`config.mk`:
```
export PLATFORM = ihp-sg13g2
export DESIGN_NAME = video_stream_gate
export DESIGN_NICKNAME = d
export VERILOG_FILES = /design/src/rtl/video_stream_gate.sv
export SDC_FILE = /design/constraint.sdc
export NUM_CORES = 1
export LEC_CHECK = 0
export BUFFER_PORTS_ARGS = -buffer_cell sg13g2_buf_4
export CORE_MARGIN = 20
export CORE_UTILIZATION = 40
export CTS_CLUSTER_SIZE = 7
export DETAILED_ROUTE_END_ITERATION = 10
export GPL_ROUTABILITY_DRIVEN = 0
export PLACE_DENSITY = 0.61
export SYNTH_ARGS = -nofsm -noshare
export SYNTH_HDL_FRONTEND = slang
export SYNTH_SLANG_ARGS = --single-unit
```
`constraint.sdc`:
```
create_clock -name clk -period 4.11 [get_ports clk]
set_input_delay 0.2055 -clock clk [delete_from_list [all_inputs] [get_ports clk]]
set_output_delay 0.2055 -clock clk [all_outputs]
set_load 0.01 [all_outputs]
```
`src/rtl/video_stream_gate.sv`:
```
// video_stream_gate
//   Avalon-ST video pass-through with frame-accurate pause, single-frame step,
//   full backpressure and per-frame statistics/IRQ, controlled over Avalon-MM.
//   Input is only gated between frames; the output pipeline always drains.
//
//   Optional feature macro: VSG_SIZE_CHECK_EN (EXPECT_PIXELS register, size_err
//   status bit, ctrl[10] irq enable). Undefined by default.
//
// Ports
//   clk, reset                 clock, asynchronous active-high reset
//   chipselect/address/write/writedata/read/readdata   Avalon-MM slave (read latency 1)
//   irq_sender                 level interrupt
//   valid_in/ready_out/data_in/startofpacket_in/endofpacket_in       ST sink
//   valid_out/ready_in/data_out/startofpacket_out/endofpacket_out    ST source
//
// state    | meaning
// ---------+--------------------------------------------------------------
// S_RUN    | pass-through, input open
// S_WAIT   | pause requested mid-frame, input open until the frame's eop
// S_PAUSED | input closed between frames, pipeline still drains
// S_STEP   | input open for exactly one frame, then back to S_PAUSED
module video_stream_gate #(
   parameter int DATA_W     = 16,
   parameter int PIPE_DEPTH = 2,
   parameter int CNT_W      = 24
) (
   input  logic              clk,
   input  logic              reset,
   input  logic              chipselect,
   input  logic [2:0]        address,
   input  logic              write,
   input  logic [31:0]       writedata,
   input  logic              read,
   output logic [31:0]       readdata,
   output logic              irq_sender,
   input  logic              valid_in,
   output logic              ready_out,
   input  logic [DATA_W-1:0] data_in,
   input  logic              startofpacket_in,
   input  logic              endofpacket_in,
   output logic              valid_out,
   input  logic              ready_in,
   output logic [DATA_W-1:0] data_out,
   output logic              startofpacket_out,
   output logic              endofpacket_out
);

   typedef enum logic [1:0] {S_RUN, S_WAIT, S_PAUSED, S_STEP} state_t;
   state_t state, state_nxt;

   logic [PIPE_DEPTH-1:0] pv, ps, pe;
   logic [DATA_W-1:0]     pd [PIPE_DEPTH];

   logic adv, gate_open, acc, acc_sop, acc_eop;
   logic in_frame, in_frame_nxt, step_frame;
   logic pause_req;
   logic [1:0] irq_mask;
   logic eof_evt, pause_evt, pause_evt_set;
   logic [31:0] frame_cnt;
   logic [CNT_W-1:0] pix_cnt, cnt_now, last_pixels;
   logic mm_wr, mm_rd, ctrl_wr, step_pulse;
   logic [31:0] status_clr, rd_mux;
   logic unused_wdata;

   assign unused_wdata = ^writedata;

   assign valid_out         = pv[PIPE_DEPTH-1];
   assign startofpacket_out = ps[PIPE_DEPTH-1];
   assign endofpacket_out   = pe[PIPE_DEPTH-1];
   assign data_out          = pd[PIPE_DEPTH-1];

   assign adv       = ready_in | ~valid_out;
   assign gate_open = (state != S_PAUSED);
   // reset term keeps ready low while reset is held, so nothing is accepted then
   assign ready_out = adv & gate_open & ~reset;
   assign acc       = valid_in & ready_out;
   assign acc_sop   = acc & startofpacket_in;
   assign acc_eop   = acc & endofpacket_in;

   assign mm_wr      = chipselect & write;
   assign mm_rd      = chipselect & read;
   assign ctrl_wr    = mm_wr & (address == 3'd0);
   assign step_pulse = ctrl_wr & writedata[1];
   assign status_clr = (mm_wr && address == 3'd1) ? writedata : 32'd0;

   always_ff @(posedge clk or posedge reset) begin
      if (reset) begin
         pv <= '0;
         ps <= '0;
         pe <= '0;
         for (int i = 0; i < PIPE_DEPTH; i++) pd[i] <= '0;
      end else if (adv) begin
         pv[0] <= acc;
         ps[0] <= acc_sop;
         pe[0] <= acc_eop;
         pd[0] <= data_in;
         for (int i = 1; i < PIPE_DEPTH; i++) begin
            pv[i] <= pv[i-1];
            ps[i] <= ps[i-1];
            pe[i] <= pe[i-1];
            pd[i] <= pd[i-1];
         end
      end
   end

   // Decisions use the post-beat frame status so a sop accepted in the same
   // cycle as the pause request is never cut off.
   assign in_frame_nxt = acc_eop ? 1'b0 : (acc_sop ? 1'b1 : in_frame);

   always_comb begin
      state_nxt = state;
      case (state)
         S_RUN:    if (pause_req) state_nxt = in_frame_nxt ? S_WAIT : S_PAUSED;
         S_WAIT:   if (!pause_req) state_nxt = S_RUN;
                   else if (acc_eop) state_nxt = S_PAUSED;
         S_PAUSED: if (step_pulse) state_nxt = S_STEP;
                   else if (!pause_req) state_nxt = S_RUN;
         S_STEP:   if (!pause_req) state_nxt = S_RUN;
                   else if (acc_eop && (step_frame || acc_sop)) state_nxt = S_PAUSED;
         default:  state_nxt = S_RUN;
      endcase
   end

   assign pause_evt_set = (state_nxt == S_PAUSED) && (state != S_PAUSED);

   always_ff @(posedge clk or posedge reset) begin
      if (reset) begin
         state      <= S_RUN;
         in_frame   <= 1'b0;
         step_frame <= 1'b0;
      end else begin
         state    <= state_nxt;
         in_frame <= in_frame_nxt;
         if (state != S_STEP || acc_eop) step_frame <= 1'b0;
         else if (acc_sop)                step_frame <= 1'b1;
      end
   end

   assign cnt_now = acc_sop ? CNT_W'(1) : ((&pix_cnt) ? pix_cnt : pix_cnt + CNT_W'(1));

`ifdef VSG_SIZE_CHECK_EN
   logic        size_err, size_irq_en;
   logic [31:0] expect_pixels;
`endif

   always_ff @(posedge clk or posedge reset) begin
      if (reset) begin
         pause_req   <= 1'b0;
         irq_mask    <= 2'b00;
         eof_evt     <= 1'b0;
         pause_evt   <= 1'b0;
         frame_cnt   <= '0;
         pix_cnt     <= '0;
         last_pixels <= '0;
      end else begin
         if (ctrl_wr) begin
            pause_req <= writedata[0];
            irq_mask  <= writedata[9:8];
         end
         // set has priority over a same-cycle W1C
         eof_evt   <= acc_eop | (eof_evt & ~status_clr[0]);
         pause_evt <= pause_evt_set | (pause_evt & ~status_clr[1]);
         if (acc) pix_cnt <= acc_eop ? '0 : cnt_now;
         if (acc_eop) begin
            last_pixels <= cnt_now;
            frame_cnt   <= frame_cnt + 32'd1;
         end
      end
   end

`ifdef VSG_SIZE_CHECK_EN
   always_ff @(posedge clk or posedge reset) begin
      if (reset) begin
         size_err      <= 1'b0;
         size_irq_en   <= 1'b0;
         expect_pixels <= '0;
      end else begin
         if (ctrl_wr) size_irq_en <= writedata[10];
         if (mm_wr && address == 3'd4) expect_pixels <= writedata;
         size_err <= (acc_eop && expect_pixels != 32'd0 && 32'(cnt_now) != expect_pixels)
                   | (size_err & ~status_clr[3]);
      end
   end
   assign irq_sender = |({pause_evt, eof_evt} & irq_mask) | (size_err & size_irq_en);
`else
   assign irq_sender = |({pause_evt, eof_evt} & irq_mask);
`endif

   always_comb begin
      rd_mux = 32'd0;
      case (address)
         3'd0: begin
            rd_mux[0]   = pause_req;
            rd_mux[9:8] = irq_mask;
`ifdef VSG_SIZE_CHECK_EN
            rd_mux[10]  = size_irq_en;
`endif
         end
         3'd1: begin
            rd_mux[0] = eof_evt;
            rd_mux[1] = pause_evt;
            rd_mux[2] = (state == S_PAUSED);
`ifdef VSG_SIZE_CHECK_EN
            rd_mux[3] = size_err;
`endif
         end
         3'd2: rd_mux = frame_cnt;
         3'd3: rd_mux = 32'(last_pixels);
`ifdef VSG_SIZE_CHECK_EN
         3'd4: rd_mux = expect_pixels;
`endif
         default: rd_mux = 32'd0;
      endcase
   end

   always_ff @(posedge clk or posedge reset) begin
      if (reset) readdata <= '0;
      else       readdata <= mm_rd ? rd_mux : 32'd0;
   end

endmodule
```
# After elaboration in Yosys (flattened, before gate mapping)
# Index checks and enable logic that the tools add are counted.
# W data, S select, Z words.
dict set report op_classes {
  add_sub_neg 2
  multipliers 0
  div 0
  order_cmp 0
  eq_ne 9
  n_shift 0
  muxes 23
  n_bitwise 19
  n_reduce_logical 10
}
# cell n
set op_table {}
lappend op_table {{$mux W24} 3}
lappend op_table {{$pmux W22 S2} 1}
lappend op_table {{$add A32 B1 Y32 const B} 1}
lappend op_table {{$mux W32} 1}
lappend op_table {{$add A24 B1 Y24 const B} 1}
lappend op_table {{$reduce_and A24 Y1} 1}
lappend op_table {{$mux W2} 9}
lappend op_table {{$pmux W2 S3} 2}
lappend op_table {{$and A1 B1 Y1} 11}
lappend op_table {{$pmux W5 S2} 1}
lappend op_table {{$pmux W2 S4} 1}
lappend op_table {{$eq A2 B2 Y1 const B} 3}
lappend op_table {{$eq A3 B2 Y1 const B} 2}
lappend op_table {{$mux W1} 4}
lappend op_table {{$ne A2 B2 Y1 const B} 2}
lappend op_table {{$not A1 Y1} 4}
lappend op_table {{$pmux W1 S4} 1}
lappend op_table {{$eq A3 B1 Y1 const B} 1}
lappend op_table {{$logic_and A1 B1 Y1} 3}
lappend op_table {{$logic_not A3 Y1} 1}
lappend op_table {{$or A1 B1 Y1} 3}
lappend op_table {{$and A2 B2 Y2} 1}
lappend op_table {{$eq A2 B1 Y1 const B} 1}
lappend op_table {{$logic_not A2 Y1} 1}
lappend op_table {{other kinds (3)} 4}
dict set report word_totals {
  reg_bits 159
  latchBits 0
  ramBits 0
  rom_bits 0
  inputBits 60
  out_inout_bits 53
  word_cells 79
  memories 0
}

# Longest topological paths before layout
# Gate-level depths: netlist of run 1.
dict set report logic_depth {
  depth_word 14
  mapped_depth 10
}

# Worst setup path before layout of run 1
# OpenSTA, ideal clock, no wires.
dict set report synth_timing {
  path_type {register -> register}
  startpoint {register pix_cnt[4]}
  endpoint {register pix_cnt[14]}
  setup_ps 138
  arrival_time_ps 1167
  required_time_ps 3972
  path_slack_ps 2804
  stages_incl_launch_ff 9
  period_less_slack_ps 1306
  path_cell_list {dfrbpq_1 > buf_8 > nand4_1 > or2_1 > buf_4 > or4_1 > buf_2 > buf_2 > a221oi_1}
}
dict set report synth_between {
  elab_chain_len 4
  elab_cells_between_ends 5
  classes_between {add/sub: 1; mux: 3; reduce/logical: 1}
}
# element line_no
set synth_lines {}
lappend synth_lines {{start, declared} 60} ;# logic [CNT_W-1:0] pix_cnt, cnt_now, last_pixels;
lappend synth_lines {{start signal, assigned} 163} ;# if (acc) pix_cnt <= acc_eop ? '0 : cnt_now;
lappend synth_lines {{$add A24 B1 Y24 or $reduce_and A24 Y1 (tied branches)} 139} ;# assign cnt_now = acc_sop ? CNT_W'(1) : ((&pix_cnt) ? pix_cnt : pix_cnt + CNT_W'(1));
lappend synth_lines {{$mux W24 * (2 in a row)} 139}
lappend synth_lines {{$mux W24 *} 163}
# Every way passes the cells marked *; elsewhere a longest branch is shown, timed or not.
# A chain may end at the register's enable or synchronous reset.

# Worst setup path after layout of run 1
dict set report layout_timing {
  startpoint {register pix_cnt[0]}
  endpoint {register pix_cnt[13]}
}
# The elaborated chain is that of the path after synthesis.

==> qor.yml, run 1 <==
status: "complete, but fails checks"
violations: "fanout limit"
stdcell_count: 804
drive_above_1_share: 0.170
ys_warn_count: 1
ioPinCount: 113
dp_worst_setup_slack_ps: 2240
dieArea_mm2: 0.0489
start_kind: "register"
tightestPinTransition_ps: 552
hpwlAfterDp_um: 17400
core_area_mm2: 0.0321
root_buffer: "buf_8"
crit_family: "simple AND/OR/NAND/NOR gates"
fp.dieW_um: 221
setup_slack_ps: 2180
irDropWorstVdd_v: 0.00588
finalSetupTns_ps: 0
clock-sinks: 159
grt_max_degree: 17
fmax_mhz: 518
viasPerCell: 6.56
globalRouteOverflowTotal: 0
grt_pass1_wl_um: 36400
clock_skew_ps: 13.1
hp-class: "in -> reg"
cts_resized: 0
crit_slowest_cell: "nor4_1"
cts_buffers: 49
hold_viol_final: 0
syn_nets: 727
slowest_delay_ps: 510
initial_utilization: 0.409
clockBufferDepth: 3
cts_setup_buffers: 0
tap_cells: 0
synth_seq_area_share: 0.593
vias: 5275
drv_slew: 0
ctsHoldBuffers: 6
path_buf_inv: 0
port_buffers: 84
synth_area_mm2: 0.0131
relSlewSlack: 0.780
grt_pass1_vias: 5569
synth-seq-cells: 159
clock_latency_ps: 370
crit_chain: "nand3_1 > or2_1 > nor4_1 > nor2_1 > a221oi_1"
n_antenna_cell: 0
track_usage: 0.0640
period_needed_ps: 1930
rsz0062_at_grt: "no"
drv_fanout: 1
cellPowerDensity_mw_per_mm2: 282
dpl.cell_count: 742
power_mw: 4.49
routed_wirelength_um: 22900
rows: 47
drt-wirelength-per-cell_um: 28.5
p_leak_nw: 1130
yosys.cell_types.count: 30
ant_nets: 0
crit_required_ps: 4330
setup_viol_count_final: 0
critPathKind: "reg -> reg"
syn_inst: 667
cts.clk_slew.worst_paths_ps: 30
layout.nets: 865
antenna_found_initial: 0
cts_tree: "done"
avgSynthCellArea_um2: 19.7
fin_hold_ws_ps: 30.8
cp_max_fo: 8
drt-initial-drc-count: 263
cts_max_level: 5
die_h_um: 221
area_growth_pct: 21.4
maxCapViolations: 0
dr.pass1.iters: 5
finalCritPeriodShare: 0.470
arrival_ps: 2150
end_kind: "register"
drc: 0
[metal layers]
metal   share of wire  track usage  wire length [µm]
Metal2           0.53        0.159             12100
Metal3           0.45        0.103             10300
Metal4          0.025            0               562
Metal5        0.00031            0                 7
[layout by cell type, fill, tap and decap left out, drive strengths merged, types with 8 or more instances in the layout]
| cell | synthesis | layout |
|---|---|---|
| buf | 70 | 194 |
| nand2 | 35 | 35 |
| nor2b | 8 | 8 |
| xnor2 | 40 | 40 |
| nand4 | 21 | 21 |
| o21ai | 29 | 29 |
| dfrbpq | 159 | 159 |
| a21o | 16 | 16 |
| inv | 17 | 18 |
| and2 | 19 | 19 |
| a21oi | 34 | 34 |
| a22oi | 35 | 35 |
| mux2 | 41 | 41 |
| a221oi | 11 | 11 |
| and3 | 11 | 11 |
| and4 | 8 | 8 |
| dlygate4sd3 | 0 | 12 |
| nor3 | 17 | 17 |
| nor2 | 43 | 43 |
| nand3 | 28 | 28 |
[metrics by stage]
stage                util  instance area, µm²
floorplan               -               13100
global placement    0.443               14200
detailed placement  0.443               14200
CTS                 0.493               15800
global route        0.496               15900
finish              0.496               15900
[report_power, final]
group,switching (mW),internal [mW],total [mW]
registers,0.0938,2.35,2.44
clock network,0.502,1.15,1.66
logic,0.179,0.212,0.391
total,0.775,3.72,4.49
[cells in the mapped netlist, drive strengths merged]
| master | number | share of area |
|---|---|---|
| a21o | 16 | 0.015 |
| a21oi | 34 | 0.023 |
| a221oi | 11 | 0.012 |
| a22oi | 35 | 0.029 |
| and2 | 19 | 0.013 |
| and3 | 11 | 0.011 |
| and4 | 8 | 0.0088 |
| buf | 70 | 0.042 |
| dfrbpq | 159 | 0.59 |
| inv | 17 | 0.0070 |
| mux2 | 41 | 0.057 |
| mux4 | 1 | 0.0029 |
| nand2 | 35 | 0.019 |
| nand2b | 3 | 0.0021 |
| nand3 | 28 | 0.019 |
| nand4 | 21 | 0.017 |
| nor2 | 43 | 0.024 |
| nor2b | 8 | 0.0055 |
| nor3 | 17 | 0.013 |
| nor4 | 6 | 0.0066 |
| o21ai | 29 | 0.020 |
| or2 | 6 | 0.0041 |
| or4 | 2 | 0.0022 |
| xnor2 | 40 | 0.044 |
| xor2 | 7 | 0.0077 |
[state kept, by name, summed over array words and instances, names as in the netlist, 16 cells and up]
signal and count:
last_pixels 24, data_out 16, frame_cnt 32, readdata 32
pix_cnt 24, pd 16
[final cells by class]
type                       instances  area [µm²]
clock inverter                     1        5.44
timing repair buffer             157        1860
inverter                          17        92.5
fill                            1788       16200
multi-input combinational        421        4700
clock buffer                      49        1500
sequential                       159        7790
[worst paths after layout]
path	slack (ps)	cells after the start	endpoint	startpoint
max	2180	5	pix_cnt[13]	pix_cnt[0]
min	30	2	pd[27]	data_in[11]
max reg2reg	2180	5	pix_cnt[13]	pix_cnt[0]
min reg2reg	280	1	pv[1]	pv[0]
max in group asynchronous	2810	6	last_pixels[18]	reset
min in group asynchronous	190	2	pv[0]	reset
[logic make-up (layout without fill, tap and decap cells)]
family	after synthesis	in the layout	share of synthesized area
AOI/OAI and AO/OA	125	125	0.100
DFF	159	159	0.593
xor gates and xnor gates	47	47	0.0519
and+or+nand+nor	207	207	0.146
buffers and inverters	87	224	0.0495
muxes	42	42	0.0595
No activity file was read; power rests on OpenSTA's default activity.
==> inputs of run 2 (changes only) <==
==> constraint.sdc (replaced) <==
create_clock -name clk -period 1.97 [get_ports clk]
set_input_delay 0.0985 -clock clk [delete_from_list [all_inputs] [get_ports clk]]
set_output_delay 0.0985 -clock clk [all_outputs]
set_load 0.01 [all_outputs]
==> run 2 against run 1 <==
  * The flow still finishes with violations (fanout limit)
  * Die area is the same
  * Global-route usage grew 0.25 points
  * Register-to-register slack lost 1900 ps
  * Cell count grew 3.2%
  * Hold slack gained 1.5 ps
  * Clock power grew 110%
  * Combinational power grew 120%
  * Sequential share of layout area shrank 0.98 points
  * Utilization grew 1.0 points
  * First-iteration DRC count shrank 9.5%
  * Critical endpoint is now frame_cnt[19]
==> qor.yml, run 2 (synthesized netlist as in run 1, its figures left out) <==
setup_viol_count_final: 0  # unchanged
dpl.cell_count: 753  # was 742
critPathKind: "in -> reg"  # was reg -> reg
highest_layer: "Metal4"  # was Metal5
wl_metal4_um: 471  # was 562 µm
irDropWorstVdd_v: 0.0118  # was 0.00588 V
hpwlAfterDp_um: 17800  # was 17400 µm
clock_latency_ps: 370  # about the same
antenna_found_initial: 0  # unchanged
drt-wirelength-per-cell_um: 28.6  # was 28.5 µm
grt_max_degree: 17  # unchanged
rows: 47  # unchanged
fmax_mhz: 599
cts_buffers: 49  # unchanged
globalRouteOverflowTotal: 0  # unchanged
cts_tree: "done"  # unchanged
p_leak_nw: 1120  # was 1130 nW
arrival_ps: 1910  # was 2150 ps
period_needed_ps: 1670
wl_metal3_um: 10400  # was 10300 µm
crit_required_ps: 2210  # was 4330 ps
drt-initial-drc-count: 238  # was 263
dieArea_mm2: 0.0489  # unchanged
endpoint: "frame_cnt[19]"  # was pix_cnt[13]
hold_depth: 4  # was 2
most-common-layout-cells: "159 x dfrbpq_1, 84 x buf_4, 72 x buf_1"  # was 159 x dfrbpq_1, 84 x buf_4, 61 x buf_1
clock-sinks: 159  # unchanged
viasPerCell: 6.44  # was 6.56
core_area_mm2: 0.0321  # unchanged
die_h_um: 221  # unchanged
root_buffer: "buf_8"  # unchanged
violations: "fanout limit"  # unchanged
port_buffers: 84  # unchanged
grt_pass1_wl_um: 38000  # was 36400 µm
clock_skew_ps: 14.5  # was 13.1 ps
clockBufferDepth: 3  # unchanged
hold_viol_final: 0  # unchanged
reg2reg_depth: 7  # was 5
hp-class: "in -> reg"  # unchanged
stdcell_count: 830  # was 804
rsz0062_at_grt: "no"  # unchanged
ant_nets: 0  # unchanged
finalCritPeriodShare: 0.847
n_antenna_cell: 0  # unchanged
layout.nets: 891  # was 865
drv_fanout: 1  # unchanged
routed_wirelength_um: 23800  # was 22900 µm
swShare: 0.174  # was 0.173
fin_hold_ws_ps: 32.3  # was 30.8 ps
status: "complete, but fails checks"  # unchanged
ioPinCount: 113  # unchanged
power_frac_clock: 0.368  # was 0.369
cp_max_fo: 8  # unchanged
start_kind: "input port"  # was register
p_seq_frac: 0.542  # was 0.544
cts_max_level: 5  # unchanged
track_usage: 0.0665  # was 0.0640
power.internal_mw: 7.77  # was 3.72 mW
finalSetupTns_ps: 0  # unchanged
drv_slew: 0  # unchanged
switchingPower_mw: 1.64  # was 775 µW
relSlewSlack: 0.837  # was 0.780
vias: 5346  # was 5275
drive_above_1_share: 0.166  # was 0.170
r2r_start: "state[0]"  # was pix_cnt[0]
drc: 0  # unchanged
maxCapViolations: 0  # unchanged
wl_metal2_um: 12900  # was 12100 µm
cts.clk_slew.worst_paths_ps: 20  # was 30 ps
end_kind: "register"  # unchanged
fp.dieW_um: 221  # unchanged
r2r_slack_ps: 310  # was 2180 ps
r2r-end: "frame_cnt[19]"  # was pix_cnt[13]
utilization: 0.506  # was 0.496
tightestPinTransition_ps: 409  # was 552 ps
dr.pass1.iters: 6  # was 5
grt_pass1_vias: 5819  # was 5569
area_growth_pct: 23.9  # was 21.4%
share_comb_of_total_power: 0.090  # was 0.087
final_common_cell: "dfrbpq_1"  # unchanged
tap_cells: 0  # unchanged
cellPowerDensity_mw_per_mm2: 579  # was 282 mW/mm²
largestRegisters: "frame_cnt x32, readdata x32"  # unchanged
cp-startpoint: "ready_in"  # was pix_cnt[0]
initial_utilization: 0.409  # unchanged
## run 2: changes by cell type in the layout (fill, tap and decap cells not counted)
| cell | change |
|---|---|
| inv_2 | +1 |
| inv_1 | -1 |
| dlygate4sd3_1 | +15 |
| buf_1 | +11 |
## run 2: power groups by stage
stage | clock (mW) | combinational, mW | sequential (mW)
after floorplan | 0 | 0.568 | 5.06
after global placement | 0 | 0.800 | 5.12
after detailed placement | 0 | 0.825 | 5.13
after CTS | 3.50 | 0.862 | 5.10
after global routing | 3.65 | 0.935 | 5.14
final | 3.46 | 0.850 | 5.10
## run 2: area by class of cell
class,count,area (µm²)
fillers,1730,15900
flip-flops and latches,159,7790
multi-input cells,421,4700
repair buffers,183,2180
clock buffers,49,1500
inverters,17,94.3
clock inverters,1,5.44
## run 2: worst min path at each step
stage	to	start	slack, ps
after floorplan	pause_req	writedata[0]	190
after global placement	readdata[0]	address[2]	260
after detailed placement	readdata[0]	address[2]	270
after CTS	readdata[9]	address[0]	3
after global routing	readdata[9]	address[0]	8
final	readdata[9]	address[0]	30
## run 2: worst max-delay path, stage by stage
cell and delay, ps:
dlygate4sd3_1 360, buf_4 90, nand2b_1 150, nand4_1 130, buf_1 180, buf_1 180, nor3_1 380, nand4_1 210
xnor2_1 120
## run 2: per-layer routing
layer	vias to the layer above	GRT usage
Metal2	2467	0.167
Metal1	2787	-
Metal4	0	0
Metal3	92	0.106
Metal5	-	0
## run 2: what timing repair did
action | 4_1_cts | 5_1_grt
hold buffers | 27 | 0
gates resized for setup | 0 | 0
setup buffers | 0 | 0
endpoints found under the hold margin | 31 | 0
## run 2: stage by stage
step | setup WS (ps) | area [µm²] | total power [mW]
finish | 301 | 16300 | 9.41
global route | 153 | 16300 | 9.73
floorplan | 284 | 13100 | 5.63
detailed placement | 335 | 14300 | 5.96
global placement | 384 | 14300 | 5.92
CTS | 307 | 16300 | 9.46
==> inputs of run 3 (changes only) <==
--- a/config.mk
+++ b/config.mk
@@ -5,6 +5,7 @@
 export SDC_FILE = /design/constraint.sdc
 export NUM_CORES = 1
 export LEC_CHECK = 0
+export ABC_AREA = 1
 export BUFFER_PORTS_ARGS = -buffer_cell sg13g2_buf_4
 export CORE_MARGIN = 20
 export CORE_UTILIZATION = 40
==> constraint.sdc (replaced) <==
create_clock -name clk -period 1.7 [get_ports clk]
set_input_delay 0.085 -clock clk [delete_from_list [all_inputs] [get_ports clk]]
set_output_delay 0.085 -clock clk [all_outputs]
set_load 0.01 [all_outputs]
==> run 3 against run 2 <==
  * The flow finishes with violations (fanout limit, setup timing)
  * Synthesized area down 2.3%
  * Via count is 4.7% higher
  * Clock skew fell by 0.61 ps
  * Combinational power rose by 24%
  * Critical endpoint is now last_pixels[23]
==> qor.yml, run 3 <==
most-common-layout-cells: "157 x dfrbpq_1, 120 x buf_1, 87 x buf_4"  # was 159 x dfrbpq_1, 84 x buf_4, 72 x buf_1
ant_nets: 0  # unchanged
tap_cells: 0  # unchanged
syn_nets: 796  # was 727
drv_fanout: 1  # unchanged
end_kind: "register"  # unchanged
clockBufferDepth: 3  # unchanged
synth_compound_area_frac: 0.0962  # was 0.100
setup_slack_ps: -182  # was 301 ps
dpl.cell_count: 892  # was 753
die_h_um: 219  # was 221 µm
area_growth_pct: 31.4  # was 23.9%
cts_buffers: 49  # unchanged
core_area_mm2: 0.0310  # was 0.0321 mm²
syn_inst: 736  # was 667
antenna_found_initial: 0  # unchanged
drive_above_1_share: 0.241  # was 0.166
synth.area.top_cells: "dfrbpq_1 61%, nand2_1 5.4%, xnor2_1 4.6%"  # was dfrbpq_1 59%, mux2_1 5.7%, xnor2_1 4.4%
drt-wirelength-per-cell_um: 24.2  # was 28.6 µm
synth_seq_area_share: 0.607  # was 0.593
port_buffers: 84  # unchanged
tightestPinTransition_ps: 303  # was 409 ps
clock-sinks: 159  # unchanged
setup_viol_count_final: 55  # was 0
cp_max_fo: 5  # was 8
p_leak_nw: 1010  # was 1120 nW
clock_latency_ps: 370  # about the same
rows: 46  # was 47
synthXorXnorAreaFrac: 0.0498  # was 0.0519
muxShareOfSynthArea: 0.00141  # was 0.0595
dieArea_mm2: 0.0480  # was 0.0489 mm²
yosysMostFrequentCell: "dfrbpq_1"  # unchanged
final_common_cell: "dfrbpq_1"  # unchanged
largestRegisters: "frame_cnt x32, readdata x32"  # unchanged
routed_wirelength_um: 23900  # was 23800 µm
viasPerCell: 5.67  # was 6.44
grt_pass1_wl_um: 38200  # was 38000 µm
yosys_most_used_dff: "dfrbpq_1"  # unchanged
track_usage: 0.0675  # was 0.0665
stdcell_count: 987  # was 830
yosys.cell_types.count: 27  # was 30
synth_area_mm2: 0.0128  # was 0.0131 mm²
wl_metal4_um: 469  # was 471 µm
synth-seq-cells: 159  # unchanged
start_kind: "register"  # was input port
cts_max_level: 5  # unchanged
irDropWorstVdd_v: 0.0129  # was 0.0118 V
yosysTopAreaCell: "dfrbpq_1"  # unchanged
crit_required_ps: 1930  # was 2210 ps
rsz0062_at_grt: "yes"  # was no
vias: 5599  # was 5346
drv_slew: 0  # unchanged
grt_pass1_vias: 5868  # was 5819
wl_metal3_um: 10300  # was 10400 µm
cellPowerDensity_mw_per_mm2: 647  # was 579 mW/mm²
violations: "fanout limit, setup timing"  # was fanout limit
final_area_mm2: 0.0169  # was 0.0163 mm²
netlist.area_leader.share: 0.607  # was 0.593
root_buffer: "buf_8"  # unchanged
layout.nets: 1048  # was 891
placed_area_mm2: 0.0147  # was 0.0143 mm²
wl_metal2_um: 13100  # was 12900 µm
finalCritPeriodShare: 1.11
period_needed_ps: 1880
hp-class: "in -> reg"  # unchanged
status: "complete, but fails checks"  # unchanged
yosys.area_share.simple: 0.181  # was 0.146
dr.pass1.iters: 4  # was 6
hold_viol_final: 0  # unchanged
avgSynthCellArea_um2: 17.4  # was 19.7 µm²
ys_warn_count: 1  # unchanged
n_antenna_cell: 0  # unchanged
synth_comb_area_leader: "simple AND/OR/NAND/NOR gates"  # unchanged
maxCapViolations: 0  # unchanged
cts_tree: "done"  # unchanged
yosys-top-cells-count: "159 x dfrbpq_1, 95 x nand2_1, 80 x inv_1"  # was 159 x dfrbpq_1, 57 x buf_1, 43 x nor2_1
cts.clk_slew.worst_paths_ps: 30  # was 20 ps
n_fill_cell: 1691  # was 1730
initial_utilization: 0.413  # was 0.409
grt_max_degree: 17  # unchanged
ioPinCount: 113  # unchanged
clock_skew_ps: 13.8  # was 14.5 ps
fp.dieW_um: 219  # was 221 µm
globalRouteOverflowTotal: 0  # unchanged
drc: 0  # unchanged
arrival_ps: 2120  # was 1910 ps
fmax_mhz: 531
hpwlAfterDp_um: 17900  # was 17800 µm
drt-initial-drc-count: 175  # was 238
critPathKind: "reg -> reg"  # was in -> reg
fin_hold_ws_ps: 40.5  # was 32.3 ps
relSlewSlack: 0.879  # was 0.837
-- run 3: cell types whose count changed in the layout (fill, tap and decap cells not counted), sizes merged, moves of 16 or more --
cell / delta
nor2: +30
buf: +68
o21ai: +27
a21o: -16
inv: +63
mux2: -40
and2: -18
nand2: +95
-- run 3: layer usage --
layer,GRT usage,up-vias,share of wire
Metal5,0,-,0
Metal4,0,0,0.020
Metal3,0.103,71,0.43
Metal2,0.175,2538,0.55
Metal1,-,2990,-
-- run 3: final timing paths --
kind	start	to	slack (ps)	cells past startpoint
hold reg to reg	frame_cnt[29]	frame_cnt[29]	280	1
max in group asynchronous	reset	pix_cnt[14]	760	6
setup / recovery	pix_cnt[2]	last_pixels[23]	-180	14
setup reg to reg	pix_cnt[2]	last_pixels[23]	-180	14
min in group asynchronous	reset	pd[24]	370	3
hold / removal	address[2]	readdata[9]	40	6
-- run 3: stage by stage --
| step | worst slack [ps] | TNS [ps] | power (mW) | utilization |
|---|---|---|---|---|
| after floorplan | -382 | -17640 | 6.42 | - |
| after CTS | -160 | -6820 | 11.0 | 0.539 |
| after global routing | -399 | -18940 | 11.3 | 0.543 |
| after global placement | -222 | -6350 | 6.86 | 0.472 |
| final | -182 | -6540 | 10.9 | 0.543 |
| after detailed placement | -240 | -9190 | 6.88 | 0.472 |
-- run 3: logic make-up after synthesis --
| logic type | after synthesis |
|---|---|
| xor gates and xnor gates | 44 |
| and+or+nand+nor | 274 |
| DFF | 159 |
| muxes | 1 |
| AOI/OAI and AO/OA | 129 |
| buffers and inverters | 129 |
-- run 3: where the power goes --
part,switching [mW],internal (mW)
Clock,1.20,2.79
Combinational,0.558,0.488
Sequential,0.199,5.68
-- run 3: final cells by class --
| class | instances | area, µm² | share of cell area |
|---|---|---|---|
| clock buffer | 49 | 1500 | 0.0892 |
| inverter | 80 | 446 | 0.0265 |
| sequential | 159 | 7790 | 0.462 |
| timing repair buffer | 250 | 2760 | 0.163 |
| clock inverter | 1 | 5.44 | 0.000323 |
| multi-input combinational | 448 | 4360 | 0.259 |
-- run 3: worst max-delay path, cell delays in order (launching register included) --
cell and delay (ps):
dfrbpq_1 190, inv_2 40, nor3_2 100, nand4_1 150
nor3_2 110, nand4_1 160, nor3_2 120, nand4_1 160
nor3_2 120, buf_1 110, nand3_1 70, buf_4 100
o21ai_1 130, nand3_1 130, o21ai_1 60
-- run 3: timing repair --
| action | CTS | global route |
|---|---|---|
| gates resized for setup | 14 | 21 |
| pin swaps | 8 | 7 |
| hold buffers | 26 | 0 |
| cloned | 0 | 0 |
| endpoints found under the hold margin | 31 | 0 |
| setup buffers | 15 | 11 |
| endpoints found under the setup margin | 55 | 62 |
